$ cat config.mk
export PLATFORM = asap7
export DESIGN_NAME = fetch_unit
export DESIGN_NICKNAME = d
export VERILOG_FILES = /design/src/rtl/fetch_unit_pkg.sv /design/src/rtl/fetch_unit.sv
export SDC_FILE = /design/constraint.sdc
export NUM_CORES = 1
export LEC_CHECK = 0
export ABC_AREA = 1
export BUFFER_PORTS_ARGS = -buffer_cell BUFx3_ASAP7_75t_R
export CAP_MARGIN = 20
export CORE_MARGIN = 1
export CORE_UTILIZATION = 40
export CORNER = WC
export DETAILED_ROUTE_END_ITERATION = 10
export GPL_ROUTABILITY_DRIVEN = 0
export GPL_TIMING_DRIVEN = 1
export PLACE_DENSITY = 0.67
export SYNTH_ARGS = -nofsm -noshare
export SYNTH_HDL_FRONTEND = slang
export SYNTH_SLANG_ARGS = --single-unit
$ cat constraint.sdc
# times in ps, capacitances in fF
create_clock -name clk -period 400 [get_ports clk]
set_clock_uncertainty 15 [all_clocks]
set_input_delay 20 -clock clk [delete_from_list [all_inputs] [get_ports clk]]
set_output_delay 20 -clock clk [all_outputs]
set_load 10 [all_outputs]
$ cat src/rtl/fetch_unit_pkg.sv
// Shared fetch-stage types and core-wide constants.
// Holds the default data/PC width, imem word-address width, reset PC and
// instruction size, plus the per-cycle action decode used by fetch_unit.
package fetch_unit_pkg;

    localparam int          DATA_WIDTH      = 32;
    localparam int          IMEM_ADDR_WIDTH = 10;
    localparam logic [31:0] RESET_PC        = 32'h0000_0000;
    localparam int          INSTR_BYTES     = 4;

    // What the fetch stage does this cycle, in priority order.
    typedef enum logic [2:0] {
        ACT_REDIRECT     = 3'd0,  // aligned redirect: kill response, fetch target
        ACT_BAD_REDIRECT = 3'd1,  // misaligned redirect: raise fault, fetch nothing
        ACT_FAULTED      = 3'd2,  // sticky fault: no requests
        ACT_STALL        = 3'd3,  // pending response not consumed: re-read it
        ACT_FETCH        = 3'd4,  // issue next sequential request
        ACT_IDLE         = 3'd5   // fetch disabled: drop response slot
    } fetch_action_e;

    // A byte PC is fetchable only on an instruction boundary.
    function automatic logic is_misaligned(input logic [1:0] pc_low);
        return pc_low != 2'b00;
    endfunction

endpackage

$ cat src/rtl/fetch_unit.sv
// Instruction fetch stage sitting directly in front of a 1-cycle-latency
// instruction memory. Owns the PC, drives the imem word address every cycle,
// pairs each returning word with its PC and offers {instr, inst_pc} to decode
// over a valid/ready handshake.
//
// The imem has no read enable, so a stall is implemented by re-issuing the
// address of the held response; the memory then returns the same word again
// and instr stays stable without a local instruction buffer.
//
// Optional feature, macro FETCH_MISALIGN_CHECK_EN:
//   defined   - a redirect to a PC with bits [1:0] != 0 raises a sticky
//               fetch_fault (cleared by an aligned redirect or rst) and
//               suppresses all fetching while set.
//   undefined - redirect targets are forced to a word boundary and
//               fetch_fault is constant 0.
module fetch_unit
    import fetch_unit_pkg::*;
#(
    parameter int                           DATA_WIDTH = fetch_unit_pkg::DATA_WIDTH,
    parameter int                           ADDR_WIDTH = fetch_unit_pkg::IMEM_ADDR_WIDTH,
    parameter logic [DATA_WIDTH-1:0]        RESET_PC   = DATA_WIDTH'(fetch_unit_pkg::RESET_PC)
) (
    input  logic                    clk,
    input  logic                    rst,
    input  logic                    fetch_en,
    input  logic                    redirect_valid,
    input  logic [DATA_WIDTH-1:0]   redirect_pc,
    output logic [ADDR_WIDTH-1:0]   imem_address,
    input  logic [DATA_WIDTH-1:0]   imem_read_data,
    input  logic                    imem_read_valid,
    output logic                    inst_valid,
    input  logic                    inst_ready,
    output logic [DATA_WIDTH-1:0]   instr,
    output logic [DATA_WIDTH-1:0]   inst_pc,
    output logic                    fetch_fault
);

    localparam logic [DATA_WIDTH-1:0] PC_STEP = DATA_WIDTH'(INSTR_BYTES);

    // pc_reg: next PC to request; rsp_pc_reg/rsp_valid_reg: the request whose
    // data is on imem_read_data this cycle.
    logic [DATA_WIDTH-1:0] pc_reg;
    logic [DATA_WIDTH-1:0] pc_next;
    logic [DATA_WIDTH-1:0] rsp_pc_reg;
    logic [DATA_WIDTH-1:0] rsp_pc_next;
    logic                  rsp_valid_reg;
    logic                  rsp_valid_next;
    logic                  fault_reg;

    logic [DATA_WIDTH-1:0] target_pc;
    logic                  target_misaligned;
    fetch_action_e         action;

`ifdef FETCH_MISALIGN_CHECK_EN
    // Keep the raw target so a trap handler can see the faulting PC.
    assign target_pc         = redirect_pc;
    assign target_misaligned = is_misaligned(redirect_pc[1:0]);
`else
    // Low PC bits are meaningless for a word-addressed imem; drop them.
    assign target_pc         = redirect_pc & ~(PC_STEP - 1'b1);
    assign target_misaligned = 1'b0;
`endif

    // Select this cycle's action; redirect beats fault beats stall beats fetch.
    // A response that imem has not yet marked valid is held exactly like an
    // unaccepted one, so the same address is re-read until it arrives.
    always_comb begin
        action = ACT_IDLE;
        if (redirect_valid) begin
            action = target_misaligned ? ACT_BAD_REDIRECT : ACT_REDIRECT;
        end else if (fault_reg) begin
            action = ACT_FAULTED;
        end else if (rsp_valid_reg && (!inst_ready || !imem_read_valid)) begin
            action = ACT_STALL;
        end else if (fetch_en) begin
            action = ACT_FETCH;
        end
    end

    // Word address to imem for the request being issued this cycle.
    always_comb begin
        imem_address = pc_reg[ADDR_WIDTH+1:2];
        case (action)
            ACT_REDIRECT,
            ACT_BAD_REDIRECT: imem_address = target_pc[ADDR_WIDTH+1:2];
            ACT_STALL:        imem_address = rsp_pc_reg[ADDR_WIDTH+1:2];
            default:          imem_address = pc_reg[ADDR_WIDTH+1:2];
        endcase
    end

    // Next-state for the PC and the response slot.
    always_comb begin
        pc_next        = pc_reg;
        rsp_pc_next    = rsp_pc_reg;
        rsp_valid_next = rsp_valid_reg;
        case (action)
            ACT_REDIRECT: begin
                rsp_pc_next    = target_pc;
                rsp_valid_next = 1'b1;
                pc_next        = target_pc + PC_STEP;
            end
            ACT_BAD_REDIRECT: begin
                rsp_pc_next    = target_pc;
                rsp_valid_next = 1'b0;
                pc_next        = target_pc + PC_STEP;
            end
            ACT_FAULTED: begin
                rsp_valid_next = 1'b0;
            end
            ACT_STALL: begin
                rsp_valid_next = rsp_valid_reg;
            end
            ACT_FETCH: begin
                rsp_pc_next    = pc_reg;
                rsp_valid_next = 1'b1;
                pc_next        = pc_reg + PC_STEP;
            end
            default: begin
                rsp_valid_next = 1'b0;
            end
        endcase
    end

    // PC and response-slot registers; reset discards any pending response.
    always_ff @(posedge clk) begin
        if (rst) begin
            pc_reg        <= RESET_PC;
            rsp_pc_reg    <= RESET_PC;
            rsp_valid_reg <= 1'b0;
        end else begin
            pc_reg        <= pc_next;
            rsp_pc_reg    <= rsp_pc_next;
            rsp_valid_reg <= rsp_valid_next;
        end
    end

`ifdef FETCH_MISALIGN_CHECK_EN
    logic fault_next;

    // Fault is set by a misaligned redirect and cleared only by an aligned one.
    always_comb begin
        fault_next = fault_reg;
        if (action == ACT_BAD_REDIRECT) begin
            fault_next = 1'b1;
        end else if (action == ACT_REDIRECT) begin
            fault_next = 1'b0;
        end
    end

    // Sticky misalignment fault register.
    always_ff @(posedge clk) begin
        if (rst) begin
            fault_reg <= 1'b0;
        end else begin
            fault_reg <= fault_next;
        end
    end
`else
    assign fault_reg = 1'b0;
`endif

    // The response in flight is offered unless it is being killed by a
    // redirect, blocked by a fault, not yet returned, or reset is active.
    assign inst_valid  = rsp_valid_reg & imem_read_valid & ~redirect_valid
                       & ~fault_reg & ~rst;
    assign fetch_fault = fault_reg & ~rst;
    assign inst_pc     = rsp_pc_reg;
    assign instr       = imem_read_data;

endmodule

$ cat asap7_excerpts/config.mk
# Excerpt of asap7/config.mk
# A value set with ?= is a default, which the design's own settings replace.
export DONT_USE_CELLS          = *x1p*_ASAP7* *xp*_ASAP7*
export DONT_USE_CELLS          += SDF* ICG*
export IO_PLACER_H             ?= M4
export IO_PLACER_V             ?= M5
export MIN_ROUTING_LAYER       ?= M2
export MIN_CLK_ROUTING_LAYER   ?= M4
export MAX_ROUTING_LAYER       ?= M7
$ cat asap7_excerpts/tech.lef
# Excerpt of asap7/lef/asap7_tech_1x_201209.lef
LAYER M1
  TYPE ROUTING ;
  DIRECTION VERTICAL ;
  PITCH 0.036 ;
  WIDTH 0.018 ;
END M1
LAYER M2
  TYPE ROUTING ;
  DIRECTION HORIZONTAL ;
  WIDTH 0.018 ;
  PITCH 0.045 0.036 ;
END M2
LAYER M3
  TYPE ROUTING ;
  DIRECTION VERTICAL ;
  PITCH 0.036 ;
  WIDTH 0.018 ;
END M3
LAYER M4
  TYPE ROUTING ;
  DIRECTION HORIZONTAL ;
  PITCH 0.048 ;
  WIDTH 0.024 ;
END M4
LAYER M5
  TYPE ROUTING ;
  DIRECTION VERTICAL ;
  PITCH 0.048 ;
  WIDTH 0.024 ;
END M5
LAYER M6
  TYPE ROUTING ;
  DIRECTION HORIZONTAL ;
  PITCH 0.064 ;
  WIDTH 0.032 ;
END M6
LAYER M7
  TYPE ROUTING ;
  DIRECTION VERTICAL ;
  PITCH 0.064 ;
  WIDTH 0.032 ;
  TYPE ROUTING ;
  DIRECTION VERTICAL ;
END M7
# Excerpt of asap7/lef/asap7sc7p5t_28_R_1x_220121a.lef
SITE asap7sc7p5t
  CLASS CORE ;
  SIZE 0.054 BY 0.270 ;
END asap7sc7p5t
$ cat asap7_excerpts/setRC.tcl
# Excerpt of asap7/setRC.tcl
# Resistance in kohm and capacitance in fF, per um of wire. Final timing uses extracted values instead.
set_layer_rc -layer M2 -resistance 4.62311E-02 -capacitance 1.84542E-01
set_layer_rc -layer M3 -resistance 3.63251E-02 -capacitance 1.53955E-01
set_layer_rc -layer M4 -resistance 2.03083E-02 -capacitance 1.89434E-01
set_layer_rc -layer M5 -resistance 1.93005E-02 -capacitance 1.71593E-01
set_layer_rc -layer M6 -resistance 1.18619E-02 -capacitance 1.76146E-01
set_layer_rc -layer M7 -resistance 1.25311E-02 -capacitance 1.47030E-01
set_wire_rc -signal -resistance 3.23151E-02 -capacitance 1.73323E-01
set_wire_rc -clock -resistance 5.13971E-02 -capacitance 1.44549E-01
$ cat asap7_excerpts/cells.lib
/* Excerpt of the cell library that the flow read, with its values unchanged. It holds, for a
   selection of cell families, the type with the most total area after synthesis (run 1). Some cells
   of the worst setup path after synthesis (run 1) are included. Some of that path's arcs have their
   delay table, with only the index points near the path's slews and loads. Where several tables fit
   an arc's edges, the slowest sets its delay; tables that set no delay on this path are left out.
   All files have the units and conditions of the first. Everything else is left out. */
/* asap7/lib/NLDM/asap7sc7p5t_AO_RVT_SS_nldm_211120.lib.gz */
library (asap7sc7p5t_AO_RVT_SS_nldm_211120) {
  delay_model : table_lookup;
  capacitive_load_unit (1,ff);
  leakage_power_unit : "1pW";
  time_unit : "1ps";
  voltage_unit : "1V";
  input_threshold_pct_fall : 50;
  input_threshold_pct_rise : 50;
  nom_temperature : 100;
  nom_voltage : 0.63;
  output_threshold_pct_fall : 50;
  output_threshold_pct_rise : 50;
  slew_lower_threshold_pct_fall : 10;
  slew_lower_threshold_pct_rise : 10;
  slew_upper_threshold_pct_fall : 90;
  slew_upper_threshold_pct_rise : 90;
  operating_conditions (PVT_0P63V_100C) {
    process : 1;
    temperature : 100;
    voltage : 0.63;
  }
  lu_table_template (delay_template_7x7_x1) {
    variable_1 : input_net_transition;
    variable_2 : total_output_net_capacitance;
  }
  cell (AO21x1_ASAP7_75t_R) {
    area : 0.08748;
    pin (Y) {
      direction : output;
      function : "(A1 * A2) + (B)";
      timing () {
        related_pin : "A1";
        timing_sense : positive_unate;
        timing_type : combinational;
        cell_fall (delay_template_7x7_x1) {
          index_1 ("10, 20, 40");
          index_2 ("0.72, 1.44, 2.88");
          values ( \
            "31.0481, 35.7188, 43.6294", \
            "33.9511, 38.566, 46.5066", \
            "39.9389, 44.5827, 52.5318" \
          );
        }
      }
    }
    pin (A1) {
      direction : input;
      capacitance : 0.514506;
    }
    pin (A2) {
      direction : input;
      capacitance : 0.528252;
    }
    pin (B) {
      direction : input;
      capacitance : 0.529141;
    }
  }
  cell (AOI21x1_ASAP7_75t_R) {
    area : 0.11664;
    leakage_power () {
      value : 1808.77;
    }
    pin (Y) {
      direction : output;
      function : "(!A1 * !B) + (!A2 * !B)";
    }
    pin (A1) {
      direction : input;
      capacitance : 1.02945;
    }
    pin (A2) {
      direction : input;
      capacitance : 0.885352;
    }
    pin (B) {
      direction : input;
      capacitance : 1.06635;
    }
  }
}
/* asap7/lib/NLDM/asap7sc7p5t_INVBUF_RVT_SS_nldm_220122.lib.gz */
library (asap7sc7p5t_INVBUF_RVT_SS_nldm_211120) {
  lu_table_template (delay_template_7x7_x1) {
    variable_1 : input_net_transition;
    variable_2 : total_output_net_capacitance;
  }
  cell (BUFx2_ASAP7_75t_R) {
    area : 0.0729;
    leakage_power () {
      value : 1885.9;
    }
    pin (Y) {
      direction : output;
      function : "A";
    }
    pin (A) {
      direction : input;
      capacitance : 0.5065;
    }
  }
  cell (BUFx3_ASAP7_75t_R) {
    area : 0.08748;
    pin (Y) {
      direction : output;
      function : "A";
      timing () {
        related_pin : "A";
        timing_sense : positive_unate;
        timing_type : combinational;
        cell_fall (delay_template_7x7_x1) {
          index_1 ("10, 20, 40");
          index_2 ("2.88, 5.76, 11.52");
          values ( \
            "29.8185, 35.4588, 45.4512", \
            "33.4763, 39.1304, 49.1311", \
            "40.4033, 46.0787, 56.0753" \
          );
        }
      }
    }
    pin (A) {
      direction : input;
      capacitance : 0.587707;
    }
  }
  cell (INVx1_ASAP7_75t_R) {
    area : 0.04374;
    pin (Y) {
      direction : output;
      function : "!A";
      timing () {
        related_pin : "A";
        timing_sense : negative_unate;
        timing_type : combinational;
        cell_rise (delay_template_7x7_x1) {
          index_1 ("20, 40, 80");
          index_2 ("0.72, 1.44");
          values ( \
            "15.21, 20.0288", \
            "20.1677, 26.8262", \
            "26.7299, 36.0015" \
          );
        }
        cell_fall (delay_template_7x7_x1) {
          index_1 ("20, 40, 80");
          index_2 ("0.72, 1.44");
          values ( \
            "13.3213, 17.2632", \
            "17.9629, 23.5335", \
            "24.2246, 32.2549" \
          );
        }
      }
    }
    pin (A) {
      direction : input;
      capacitance : 0.578766;
    }
  }
}
/* asap7/lib/NLDM/asap7sc7p5t_OA_RVT_SS_nldm_211120.lib.gz */
library (asap7sc7p5t_OA_RVT_SS_nldm_211120) {
  lu_table_template (delay_template_7x7_x1) {
    variable_1 : input_net_transition;
    variable_2 : total_output_net_capacitance;
  }
  cell (OA21x2_ASAP7_75t_R) {
    area : 0.10206;
    pin (Y) {
      direction : output;
      function : "(A1 * B) + (A2 * B)";
      timing () {
        related_pin : "B";
        timing_sense : positive_unate;
        timing_type : combinational;
        when : "(A1 * !A2)";
        cell_rise (delay_template_7x7_x1) {
          index_1 ("10, 20, 40, 80");
          index_2 ("1.44, 2.88");
          values ( \
            "32.7354, 38.5181", \
            "35.238, 41.0318", \
            "40.1875, 45.9779", \
            "48.4416, 54.4008" \
          );
        }
      }
    }
    pin (A1) {
      direction : input;
      capacitance : 0.513005;
    }
    pin (A2) {
      direction : input;
      capacitance : 0.542924;
    }
    pin (B) {
      direction : input;
      capacitance : 0.531608;
    }
  }
}
/* asap7/lib/NLDM/asap7sc7p5t_SEQ_RVT_SS_nldm_220123.lib */
library (asap7sc7p5t_SEQ_RVT_SS_nldm_220123) {
  lu_table_template (delay_template_7x7) {
    variable_1 : input_net_transition;
    variable_2 : total_output_net_capacitance;
  }
  cell (DFFHQNx1_ASAP7_75t_R) {
    area : 0.2916;
    leakage_power () {
      value : 3148.24;
    }
    pin (QN) {
      direction : output;
      function : "IQN";
      timing () {
        related_pin : "CLK";
        timing_sense : non_unate;
        timing_type : rising_edge;
        cell_fall (delay_template_7x7) {
          index_1 ("5, 10");
          index_2 ("0.72, 1.44");
          values ( \
            "68.9433, 77.2515", \
            "70.7562, 79.0601" \
          );
        }
      }
    }
    pin (CLK) {
      direction : input;
      capacitance : 0.446638;
    }
    pin (D) {
      direction : input;
      capacitance : 0.524726;
    }
    ff (IQN,IQNN) {
      clocked_on : "CLK";
      next_state : "!D";
    }
  }
}
/* asap7/lib/NLDM/asap7sc7p5t_SIMPLE_RVT_SS_nldm_211120.lib.gz */
library (asap7sc7p5t_SIMPLE_RVT_SS_nldm_211120) {
  cell (NAND2x1_ASAP7_75t_R) {
    area : 0.08748;
    leakage_power () {
      value : 1019.9;
    }
    pin (Y) {
      direction : output;
      function : "(!A) + (!B)";
    }
    pin (A) {
      direction : input;
      capacitance : 0.924899;
    }
    pin (B) {
      direction : input;
      capacitance : 0.924444;
    }
  }
  cell (NOR2x1_ASAP7_75t_R) {
    area : 0.08748;
    leakage_power () {
      value : 1352.53;
    }
    pin (Y) {
      direction : output;
      function : "(!A * !B)";
    }
    pin (A) {
      direction : input;
      capacitance : 0.940205;
    }
    pin (B) {
      direction : input;
      capacitance : 0.955654;
    }
  }
}
== Cells and area after synthesis (run 1), for the excerpt's cell types ==
{| class="wikitable"
|+ Instances and area
! cell type !! count !! area (µm²)
|-
| DFFHQNx1 || 61 || 17.788
|-
| NOR2x1 || 87 || 7.611
|-
| NAND2x1 || 77 || 6.736
|-
| AOI21x1 || 49 || 5.715
|-
| BUFx2 || 59 || 4.301
|-
| INVx1 || 55 || 2.406
|-
| OA21x2 || 15 || 1.531
|-
| AO21x1 || 13 || 1.137
|-
| BUFx3 || 6 || 0.525
|-
| other types (21) || 169 || 23.138
|-
| total || 591 || 70.888
|}

== Cell delays on the worst setup path before layout (run 1) ==
OpenSTA, ideal clock, no wires.

* Path type: register to register
* Clock arrival at the launching flip-flop: 0.0 ps

{| class="wikitable"
|+ Arcs
! cell type !! pins !! transitions !! input transition (ps) !! fanout !! load (fF) !! arc delay (ps)
|-
| DFFHQNx1 || CLK to QN || rise to fall || 0.0 || 1 || 0.58 || 65.5
|-
| INVx1 || A to Y || fall to rise || 28.7 || 2 || 1.08 || 20.2
|-
| OA21x2 || B to Y || rise to rise || 24.1 || 1 || 0.59 || 32.8
|-
| BUFx3 || A to Y || rise to rise || 13.5 || 8 || 5.98 || 35.6
|-
| INVx1 || A to Y || rise to fall || 34.4 || 2 || 1.01 || 18.8
|-
| AO21x1 || A1 to Y || fall to fall || 19.1 || 1 || 0.59 || 32.8
|-
| BUFx3 || A to Y || fall to fall || 14.0 || 6 || 4.25 || 34.0
|-
| BUFx3 || A to Y || fall to fall || 21.7 || 10 || 8.54 || 44.5
|-
| BUFx3 || A to Y || fall to fall || 35.3 || 10 || 9.18 || 50.4
|-
| AO21x1 || A1 to Y || fall to fall || 37.5 || 1 || 1.06 || 41.4
|-
| AOI21x1 || B to Y || fall to rise || 19.3 || 1 || 0.52 || 18.0
|}

* Data arrival time: 394.0 ps
* Required time: 355.0 ps
* Slack: -39.0 ps

==> results.yml, run 1 <==
finish:
  final_util_pct: 49.8
  syn_to_final_growth_pct: 23.5
  fin_cells: 832
  antenna_cells: 0
  fillers: 876
  final_common_cell: "BUFx2"
  layout_common_cells: "BUFx2, BUFx3, NOR2x1"
  drive_above_1_share_pct: 43.5
  finalNetCount: 800
route:
  antenna_left: 0
  drt-total-wl_mm: 1.49
  wl_m2_um: 592
  drc_errors: 0
  num_vias: 5264
  routedWlPerCell_um: 1.80
  first_pass_iters: 4
  m3_length_um: 731
  dr.first_iter.drc_count: 125
  viasPerCell: 6.33
  m4_length_um: 125
place:
  dp_hpwl_mm: 1.13
  numPortBuffers: 76
  post-place-ws_ps: -52.0
  dpl.cell_count: 790
synthesis:
  yosysWarnings: 1
  avgSynthCellArea_um2: 0.120
  yosysSeqAreaShare_pct: 25.1
  synth.cell_area_um2: 70.9
  synthCells: 591
  synthDistinctLibCells: 30
  synth-seq-cells: 61
critical_path:
  worst_ep_arrival_time_ps: 376
  r2r_start: "pc_reg[2]$_SDFFE_PP0P_"
  endpoint_kind: "output port"
  r2r_slack_ps: -9
  critPathKind: "reg2out"
  r2r_cells: 9
  start_kind: "register"
  worstPathMaxFanout: 5
  critPathRequiredTime_ps: 365
  reg2reg_to: "pc_reg[26]$_SDFFE_PP0P_"
floorplanning:
  die_x_um: 15.3
  io_pins: 146
  die_y_um: 15.3
  die-area_um2: 234
  core_um2: 176
  rows: 49
  start_util_pct: 40.3
timing:
  worst_slew_pin_slew_ps: 260
  final_max_slew_viol_count: 0
  rsz0062_at_grt: "true"
  hold_viol: 0
  period_needed_ps: 411
  holdWs_ps: 3.78
  fin_crit_sh_pct: 103
  setup_viol: 14
  slew-limit-headroom_pct: 18.6
  timing.final.ws_setup_ps: -11.0
  fmax_mhz: 2430
clock_network:
  clkSlewWorstSetupHoldPaths_ps: 32
  clockRootBuffer: "BUFx4"
  insertion_delay_ps: 91
  cts_buffer_depth: 2
  numCtsBuffers: 9
  cts_tree: "built"
  cts.htree.levels: 3
  cts_sinks: 61
power_and_ir_drop:
  leakage_uw: 1.05
  power_density_nw_per_um2: 4930
  ir_drop_mv: 1.93
  p_total_uw: 431
worst_hold_path:
  min_from: "redirect_pc[31]"
  worstHoldEndpoint: "pc_reg[31]$_SDFFE_PP0P_"
  hold_depth: 6
  hp-class: "in2reg"
run:
  cap_violations: 0
run_status:
  status: "finished, violations left"
  violations: "negative setup slack"
grt:
  grt_usage_pct: 8.05
  grt_pass1_wl_mm: 2.40
  grt_pass1_vias: 5112
  grt_max_degree: 44
  grt-ovfl-total: 0
==> Yosys cell counts <==
cell / count / area (um^2)
INVx1: 55 / 2.41
XOR2x2: 6 / 0.962
AND2x2: 18 / 1.57
AOI211x1: 13 / 2.27
DFFHQNx1: 61 / 17.8
AOI21x1: 49 / 5.72
AND3x1: 1 / 0.0875
NOR2x1: 87 / 7.61
INVx2: 3 / 0.175
BUFx4f: 1 / 0.117
AO21x1: 13 / 1.14
BUFx2: 59 / 4.30
OAI21x1: 34 / 3.97
NAND3x1: 18 / 2.89
TIELOx1: 1 / 0.0437
NAND2x1: 77 / 6.74
NAND2x2: 18 / 2.62
AO221x1: 10 / 1.46
BUFx12f: 8 / 2.10
BUFx3: 6 / 0.525
OR3x1: 4 / 0.350
OA21x2: 15 / 1.53
NOR2x2: 15 / 2.19
INVx3: 1 / 0.0729
OA211x2: 10 / 1.17
AND4x1: 1 / 0.102
OA22x2: 1 / 0.146
NOR3x1: 2 / 0.321
OR2x2: 1 / 0.0875
AND2x4: 3 / 0.437
==> worst max-delay path, stage by stage, from the launching register on <==
cell and delay [ps]:
DFFHQNx1 77, INVx1 21, OA21x2 41, BUFx6f 29, AND2x4 32, AO221x1 44
BUFx6f 38
==> worst max path at each step <==
stage | startpoint | end | slack (ps) | depth (start not counted)
final | rsp_valid_reg$_SDFFE_PP0N_ | imem_address[7] | -11 | 6
after global routing | pc_reg[2]$_SDFFE_PP0P_ | pc_reg[26]$_SDFFE_PP0P_ | -25 | 9
after CTS | rsp_valid_reg$_SDFFE_PP0N_ | imem_address[9] | -12 | 6
after detailed placement | redirect_valid | pc_reg[28]$_SDFFE_PP0P_ | -52 | 11
after global placement | redirect_valid | pc_reg[28]$_SDFFE_PP0P_ | -44 | 11
after floorplan | rsp_valid_reg$_SDFFE_PP0N_ | pc_reg[2]$_SDFFE_PP0P_ | 3 | 10
==> logic make-up (layout without fill, tap and decap cells) <==
family                    Yosys count  after routing  synth area share (%)
AOI/OAI and AO/OA                 145            145                  24.5
xor gates and xnor gates            6              6                  1.36
buffers and inverters             133            273                  13.7
DFF                                61             61                  25.1
other                               1              3                0.0617
and+or+nand+nor                   245            246                  35.3
==> layer usage <==
metal  GRT usage [%]  share of wire [%]  vias to the layer above
M1                 -                  -                     2129
M2              18.2                 40                     2788
M3              16.4                 49                      243
M4              2.74                8.4                      102
M5              1.76                3.0                        2
M6            0.0276                  0                        0
M7                 0                  0                        -
==> repair_timing <==
item | CTS | global route
gates resized for setup | 44 | 18
cloned | 2 | 0
hold buffers | 5 | 1
endpoints found under the hold margin | 9 | 1
pin swaps | 16 | 27
setup buffers | 4 | 15
setup endpoints to repair | 29 | 35
==> where the power goes <==
part | internal (uW) | leakage, uW | switching, uW
registers | 156 | 0.169 | 7.18
logic | 62.8 | 0.857 | 96.9
clock network | 57.0 | 0.0281 | 50.6
total | 276 | 1.05 | 155
==> cell type report <==
type	instances	area, um^2	area share (%)
Clock buffer	15	1.66	1.90
Inverter	59	2.71	3.10
Multi-Input combinational cell	397	44.6	50.9
Sequential cell	61	17.8	20.3
Tap cell	98	2.86	3.27
Tie cell	3	0.131	0.150
Timing Repair Buffer	198	17.7	20.2
Timing Repair inverter	1	0.102	0.117
==> metrics by stage <==
stage               setup TNS [ps]  area (um^2)
detailed placement            -798         81.2
global placement              -686         81.2
global route                  -403         87.5
floorplan                        0         71.9
CTS                           -118         85.2
finish                        -107         87.5
(Power assumes the default switching activity.)
==> run 2: changes to the inputs <==
- RECOVER_POWER: not set -> 50
==> run 2 against run 1 <==
  * The flow still finishes with violations (negative setup slack)
  * Total power fell by 0.23%
  * Routed wire length hardly changed
  * Critical path depth stayed put
  * Count of clock-buffer cells in the layout stayed put
  * Core utilization shrank 0.10 points
  * Sequential power hardly changed
  * Via count grew 0.59%
  * Cell count unchanged
  * Die area did not move
  * Clock power about the same
  * Worst setup slack improved by 0.37 ps
  * First-iteration DRC count down 18%
==> results.yml, run 2 (synthesized netlist as in run 1, its figures left out) <==
timing:
  fin_crit_sh_pct: 103
  period_needed_ps: 411
  hold_viol: 0
  worst_slew_pin_slew_ps: 259
  rsz0062_at_grt: "true"
  holdWs_ps: 3.72
  setup_viol: 14
  final_max_slew_viol_count: 0
  timing.final.ws_setup_ps: -10.7
  fmax_mhz: 2440
  slew-limit-headroom_pct: 19.2
  fin_setup_tns_ps: -106
power_and_ir_drop:
  p_clk_share_pct: 25.0
  combPwrFrac_pct: 37.1
  power_density_nw_per_um2: 4930
  p_total_uw: 430
  leakage_uw: 1.05
  swShare_pct: 35.9
  p_seq_share_pct: 37.9
  p_switching_uw: 155
  p_int_uw: 275
  ir_drop_mv: 1.93
grt:
  grt_usage_pct: 8.05
  grt_max_degree: 44
  grt_pass1_vias: 5112
  grt-ovfl-total: 0
  grt_pass1_wl_mm: 2.40
critical_path:
  cp_common_cell: "BUFx6f"
  critPathKind: "reg2out"
  endpoint_kind: "output port"
  cpPeakStageDelay_ps: 77
  critPathRequiredTime_ps: 365
  slowest_stage: "DFFHQNx1"
  start_kind: "register"
  worstPathCellList: "INVx1, OA21x2, BUFx6f, AND2x4, AO221x1, BUFx6f"
  crit_start: "rsp_valid_reg$_SDFFE_PP0N_"
  r2r_slack_ps: -9
  worstPathMaxFanout: 5
  worst_ep_arrival_time_ps: 376
  r2r_start: "pc_reg[2]$_SDFFE_PP0P_"
route:
  viasPerCell: 6.36
  antenna_left: 0
  num_vias: 5295
  dr.first_iter.drc_count: 103
  m4_length_um: 126
  routedWlPerCell_um: 1.79
  first_pass_iters: 4
  drt-total-wl_mm: 1.49
  drc_errors: 0
  m3_length_um: 731
  wl_m2_um: 589
place:
  dpl.cell_count: 790
  place_area_um2: 81.2
  numPortBuffers: 76
  dp_hpwl_mm: 1.13
clock_network:
  cts.htree.levels: 3
  cts_buffer_depth: 2
  numCtsBuffers: 9
  clockRootBuffer: "BUFx4"
  insertion_delay_ps: 91
  clkSlewWorstSetupHoldPaths_ps: 32
  cts_sinks: 61
  cts_tree: "built"
run_status:
  status: "finished, violations left"
  violations: "negative setup slack"
worst_hold_path:
  min_from: "redirect_pc[31]"
  hp-class: "in2reg"
floorplanning:
  core_um2: 176
  die_y_um: 15.3
  io_pins: 146
  die-area_um2: 234
  rows: 49
  start_util_pct: 40.3
  die_x_um: 15.3
finish:
  fillers: 883
  fin_area_um2: 87.3
  finalNetCount: 800
  syn_to_final_growth_pct: 23.2
  final_common_cell: "BUFx2"
  antenna_cells: 0
  layout_common_cells: "BUFx2, NOR2x1, NAND2x1, BUFx3, DFFHQNx1"
  fin_cells: 832
  drive_above_1_share_pct: 43.5
run:
  cap_violations: 0
run 2: changes by cell type in the layout (fill, tap and decap cells not counted):
cell,delta
BUFx3,-12
BUFx2,+12
run 2: per-stage QoR:
stage,worst slack [ps],util (%)
after global routing,-24.9,49.7
after global placement,-43.9,46.2
after CTS,-12.4,48.5
after floorplan,3.28,-
final,-10.7,49.7
after detailed placement,-52.0,46.2
run 2: repair_timing:
action | in CTS | in global routing
gates cloned | 2 | 0
pin swaps | 16 | 27
setup buffers | 4 | 15
hold buffers | 5 | 1
resized for setup | 44 | 18
hold endpoints to repair | 9 | 1
setup endpoints to repair | 29 | 35
run 2: worst paths after layout:
path                             endpoint  cells after the start
setup reg to reg  pc_reg[26]$_SDFFE_PP0P_                      9
hold / removal    pc_reg[31]$_SDFFE_PP0P_                      6
setup / recovery          imem_address[7]                      6
hold reg to reg   inst_pc[4]$_SDFFE_PP0P_                      1
run 2: power by group through the flow:
stage	Sequential [uW]	Combinational, uW	Clock [uW]
floorplan	168	140	0
global placement	168	149	0
detailed placement	168	150	0
CTS	163	157	109
global route	164	166	113
finish	163	160	108
run 2: per-layer routing:
metal / global-route usage (%) / up-vias / part of all wire (%)
M3: 16.4 / 255 / 49
M6: 0.0276 / 0 / 0
M1: - / 2129 / -
M5: 1.76 / 2 / 3.0
M2: 18.2 / 2807 / 39
M4: 2.74 / 102 / 8.4
M7: 0 / - / 0
run 2: critical path: cells and delay by family, from the launching register on:
kind	cells	cell delay, ps
simple gates	1	32
compound gates	2	84
flops	1	77
buf+inv	3	88
run 2: cell type report:
type | count | area (um^2) | area share, %
tie cells | 3 | 0.131 | 0.150
multi-input cells | 397 | 44.6 | 51.0
well taps | 98 | 2.86 | 3.27
repair buffers | 198 | 17.5 | 20.1
inverters | 59 | 2.71 | 3.10
flip-flops and latches | 61 | 17.8 | 20.4
repair inverters | 1 | 0.102 | 0.117
clock buffers | 15 | 1.66 | 1.90
==> run 3: changes to the inputs <==
- CORE_UTILIZATION: 40 -> 36
- PLACE_DENSITY: 0.67 -> not set
==> run 3 against run 2 <==
  * The run still ends with negative setup slack unresolved
  * Sequential power hardly changed
  * Sequential share of layout area is 0.89 points lower
  * Via count is 2.8% higher
  * Total power is 7.5% higher
  * Combinational power is 7% higher
  * Cell count is 3.0% higher
  * Routed wire length is 11% higher
  * Worst setup slack worse by 18 ps
  * First-iteration DRC count is 23% lower
  * Register-to-register slack worse by 20 ps
  * Critical path type is now reg2reg
==> results.yml, run 3 (synthesized netlist as in run 1, its figures left out) <==
grt:
  grt.m2_usage_pct: 16.8
  grt_pass1_wl_mm: 2.56
  grt_usage_pct: 7.71
  grt-ovfl-total: 0
  top_usage_layer: "M2"
  grt_max_degree: 46
  globalRoutem3Util_pct: 15.6
  grt_pass1_vias: 5243
  gr-usage-m4_pct: 2.59
floorplanning:
  rows: 51
  core_um2: 193
  io_pins: 146
  die-area_um2: 257
  die_x_um: 16.0
  start_util_pct: 36.8
  die_y_um: 16.0
finish:
  regArea_um2: 17.8
  multi_input_area_um2: 45.5
  finalNetCount: 820
  final_common_cell: "BUFx3"
  final_util_pct: 47.4
  syn_to_final_growth_pct: 28.9
  fin_cells: 857
  antenna_cells: 0
  fillers: 964
  layout_common_cells: "BUFx3, BUFx2, NAND2x1"
  drive_above_1_share_pct: 46.6
critical_path:
  crit_buf_inv: 4
  worstPathMaxFanout: 23
  crit_start: "rsp_valid_reg$_SDFFE_PP0N_"
  cp.depth: 9
  slowest_stage: "DFFHQNx1"
  crit_family: "compound AO/OA/AOI/OAI gates"
  reg2reg_to: "pc_reg[19]$_SDFFE_PP0P_"
  cp_common_cell: "INVx1"
  start_kind: "register"
  endpoint_kind: "register"
  r2r_slack_ps: -29
  r2r_start: "rsp_valid_reg$_SDFFE_PP0N_"
  r2r_cells: 9
  worstPathCellList: "INVx1, OA21x2, INVx1, AO21x2, BUFx6f, BUFx16f, AND2x4, NAND3x1, AOI21x1"
  cpPeakStageDelay_ps: 77
  worst_ep_arrival_time_ps: 494
  critPathKind: "reg2reg"
  critPathRequiredTime_ps: 466
run_status:
  status: "finished, violations left"
  violations: "negative setup slack"
clock_network:
  cts_buffer_depth: 2
  clkSlewWorstSetupHoldPaths_ps: 34
  clockRootBuffer: "BUFx4"
  cts_tree: "built"
  numCtsBuffers: 9
  cts_sinks: 61
  cts.htree.levels: 3
  insertion_delay_ps: 93
place:
  dp_hpwl_mm: 1.21
  post-place-ws_ps: -35.0
  numPortBuffers: 76
  dpl.cell_count: 802
route:
  dr.first_iter.drc_count: 79
  antenna_left: 0
  first_pass_iters: 4
  num_vias: 5441
  viasPerCell: 6.35
  drt-total-wl_mm: 1.65
  routedWlPerCell_um: 1.93
  drc_errors: 0
power_and_ir_drop:
  ir_drop_mv: 1.90
  p_total_uw: 463
  power_density_nw_per_um2: 5060
  leakage_uw: 1.13
timing:
  worst_slew_pin_slew_ps: 259
  final_max_slew_viol_count: 0
  timing.final.ws_setup_ps: -28.7
  hold_viol: 0
  setup_viol: 31
  slew-limit-headroom_pct: 19.0
  fin_crit_sh_pct: 107
  rsz0062_at_grt: "true"
  fmax_mhz: 2330
  period_needed_ps: 429
worst_hold_path:
  hold_depth: 5
  min_from: "redirect_pc[17]"
  worstHoldEndpoint: "pc_reg[17]$_SDFFE_PP0P_"
  hp-class: "in2reg"
run:
  cap_violations: 0
[run 3: cell types whose count changed in the layout (fill, tap and decap cells not counted), moves of 4 or more]
cell    delta
AND2x4     +6
BUFx3     +18
NOR2x1    -13
NOR2x2    +13
BUFx6f     +7
BUFx2     -11
BUFx4f     +4
AND2x2     -6
[run 3: area by class of cell]
class / count / share of cell area, %
sequential: 61 / 19.5
timing repair inverter: 2 / 0.223
multi-input combinational: 397 / 49.9
tie: 3 / 0.144
clock buffer: 15 / 2.17
timing repair buffer: 217 / 21.8
tap: 102 / 3.26
inverter: 59 / 2.97
clock inverter: 1 / 0.0798
[run 3: report_power, final]
part | total (uW) | leakage (uW) | switching, uW | internal (uW)
Clock | 128 | 0.0367 | 55.3 | 72.6
Combinational | 171 | 0.923 | 101 | 69.4
Sequential | 163 | 0.169 | 7.42 | 156
[run 3: metrics by stage]
step | area [um^2] | setup TNS [ps] | hold WS [ps]
after detailed placement | 82.2 | -662 | 25.2
after CTS | 87.0 | -123 | 0.757
after global placement | 82.2 | -602 | 25.2
after floorplan | 71.9 | 0 | 28.8
after global routing | 91.3 | -784 | 2.68
final | 91.3 | -315 | 8.38
[run 3: timing repair]
action / in CTS / in global routing
setup buffers: 7 / 19
gates resized for setup: 46 / 49
pin swaps: 10 / 35
setup endpoints to repair: 18 / 40
gates cloned: 2 / 3
hold buffers: 7 / 1
endpoints found under the hold margin: 10 / 1
[run 3: worst max path at each step]
stage / end / slack (ps)
after floorplan: pc_reg[2]$_SDFFE_PP0P_ / 3
after global placement: pc_reg[30]$_SDFFE_PP0P_ / -35
after detailed placement: pc_reg[30]$_SDFFE_PP0P_ / -35
after CTS: imem_address[9] / -18
after global routing: pc_reg[25]$_SDFFE_PP0P_ / -32
final: pc_reg[19]$_SDFFE_PP0P_ / -29
[run 3: routing by layer]
metal  part of all wire (%)  vias up  wire length (um)
M5                      3.6        8                59
M7                        0        -                 0
M3                       49      255               805
M2                       39     2921               648
M4                      8.4       86               139
M1                        -     2171                 -
M6                        0        0                 0
[run 3: tightest hold or removal path: cells and delay by family]
kind                      cells  cell delay [ps]
AOI/OAI and AO/OA             2               32
xor gates and xnor gates      1               34
buffers and inverters         2               54
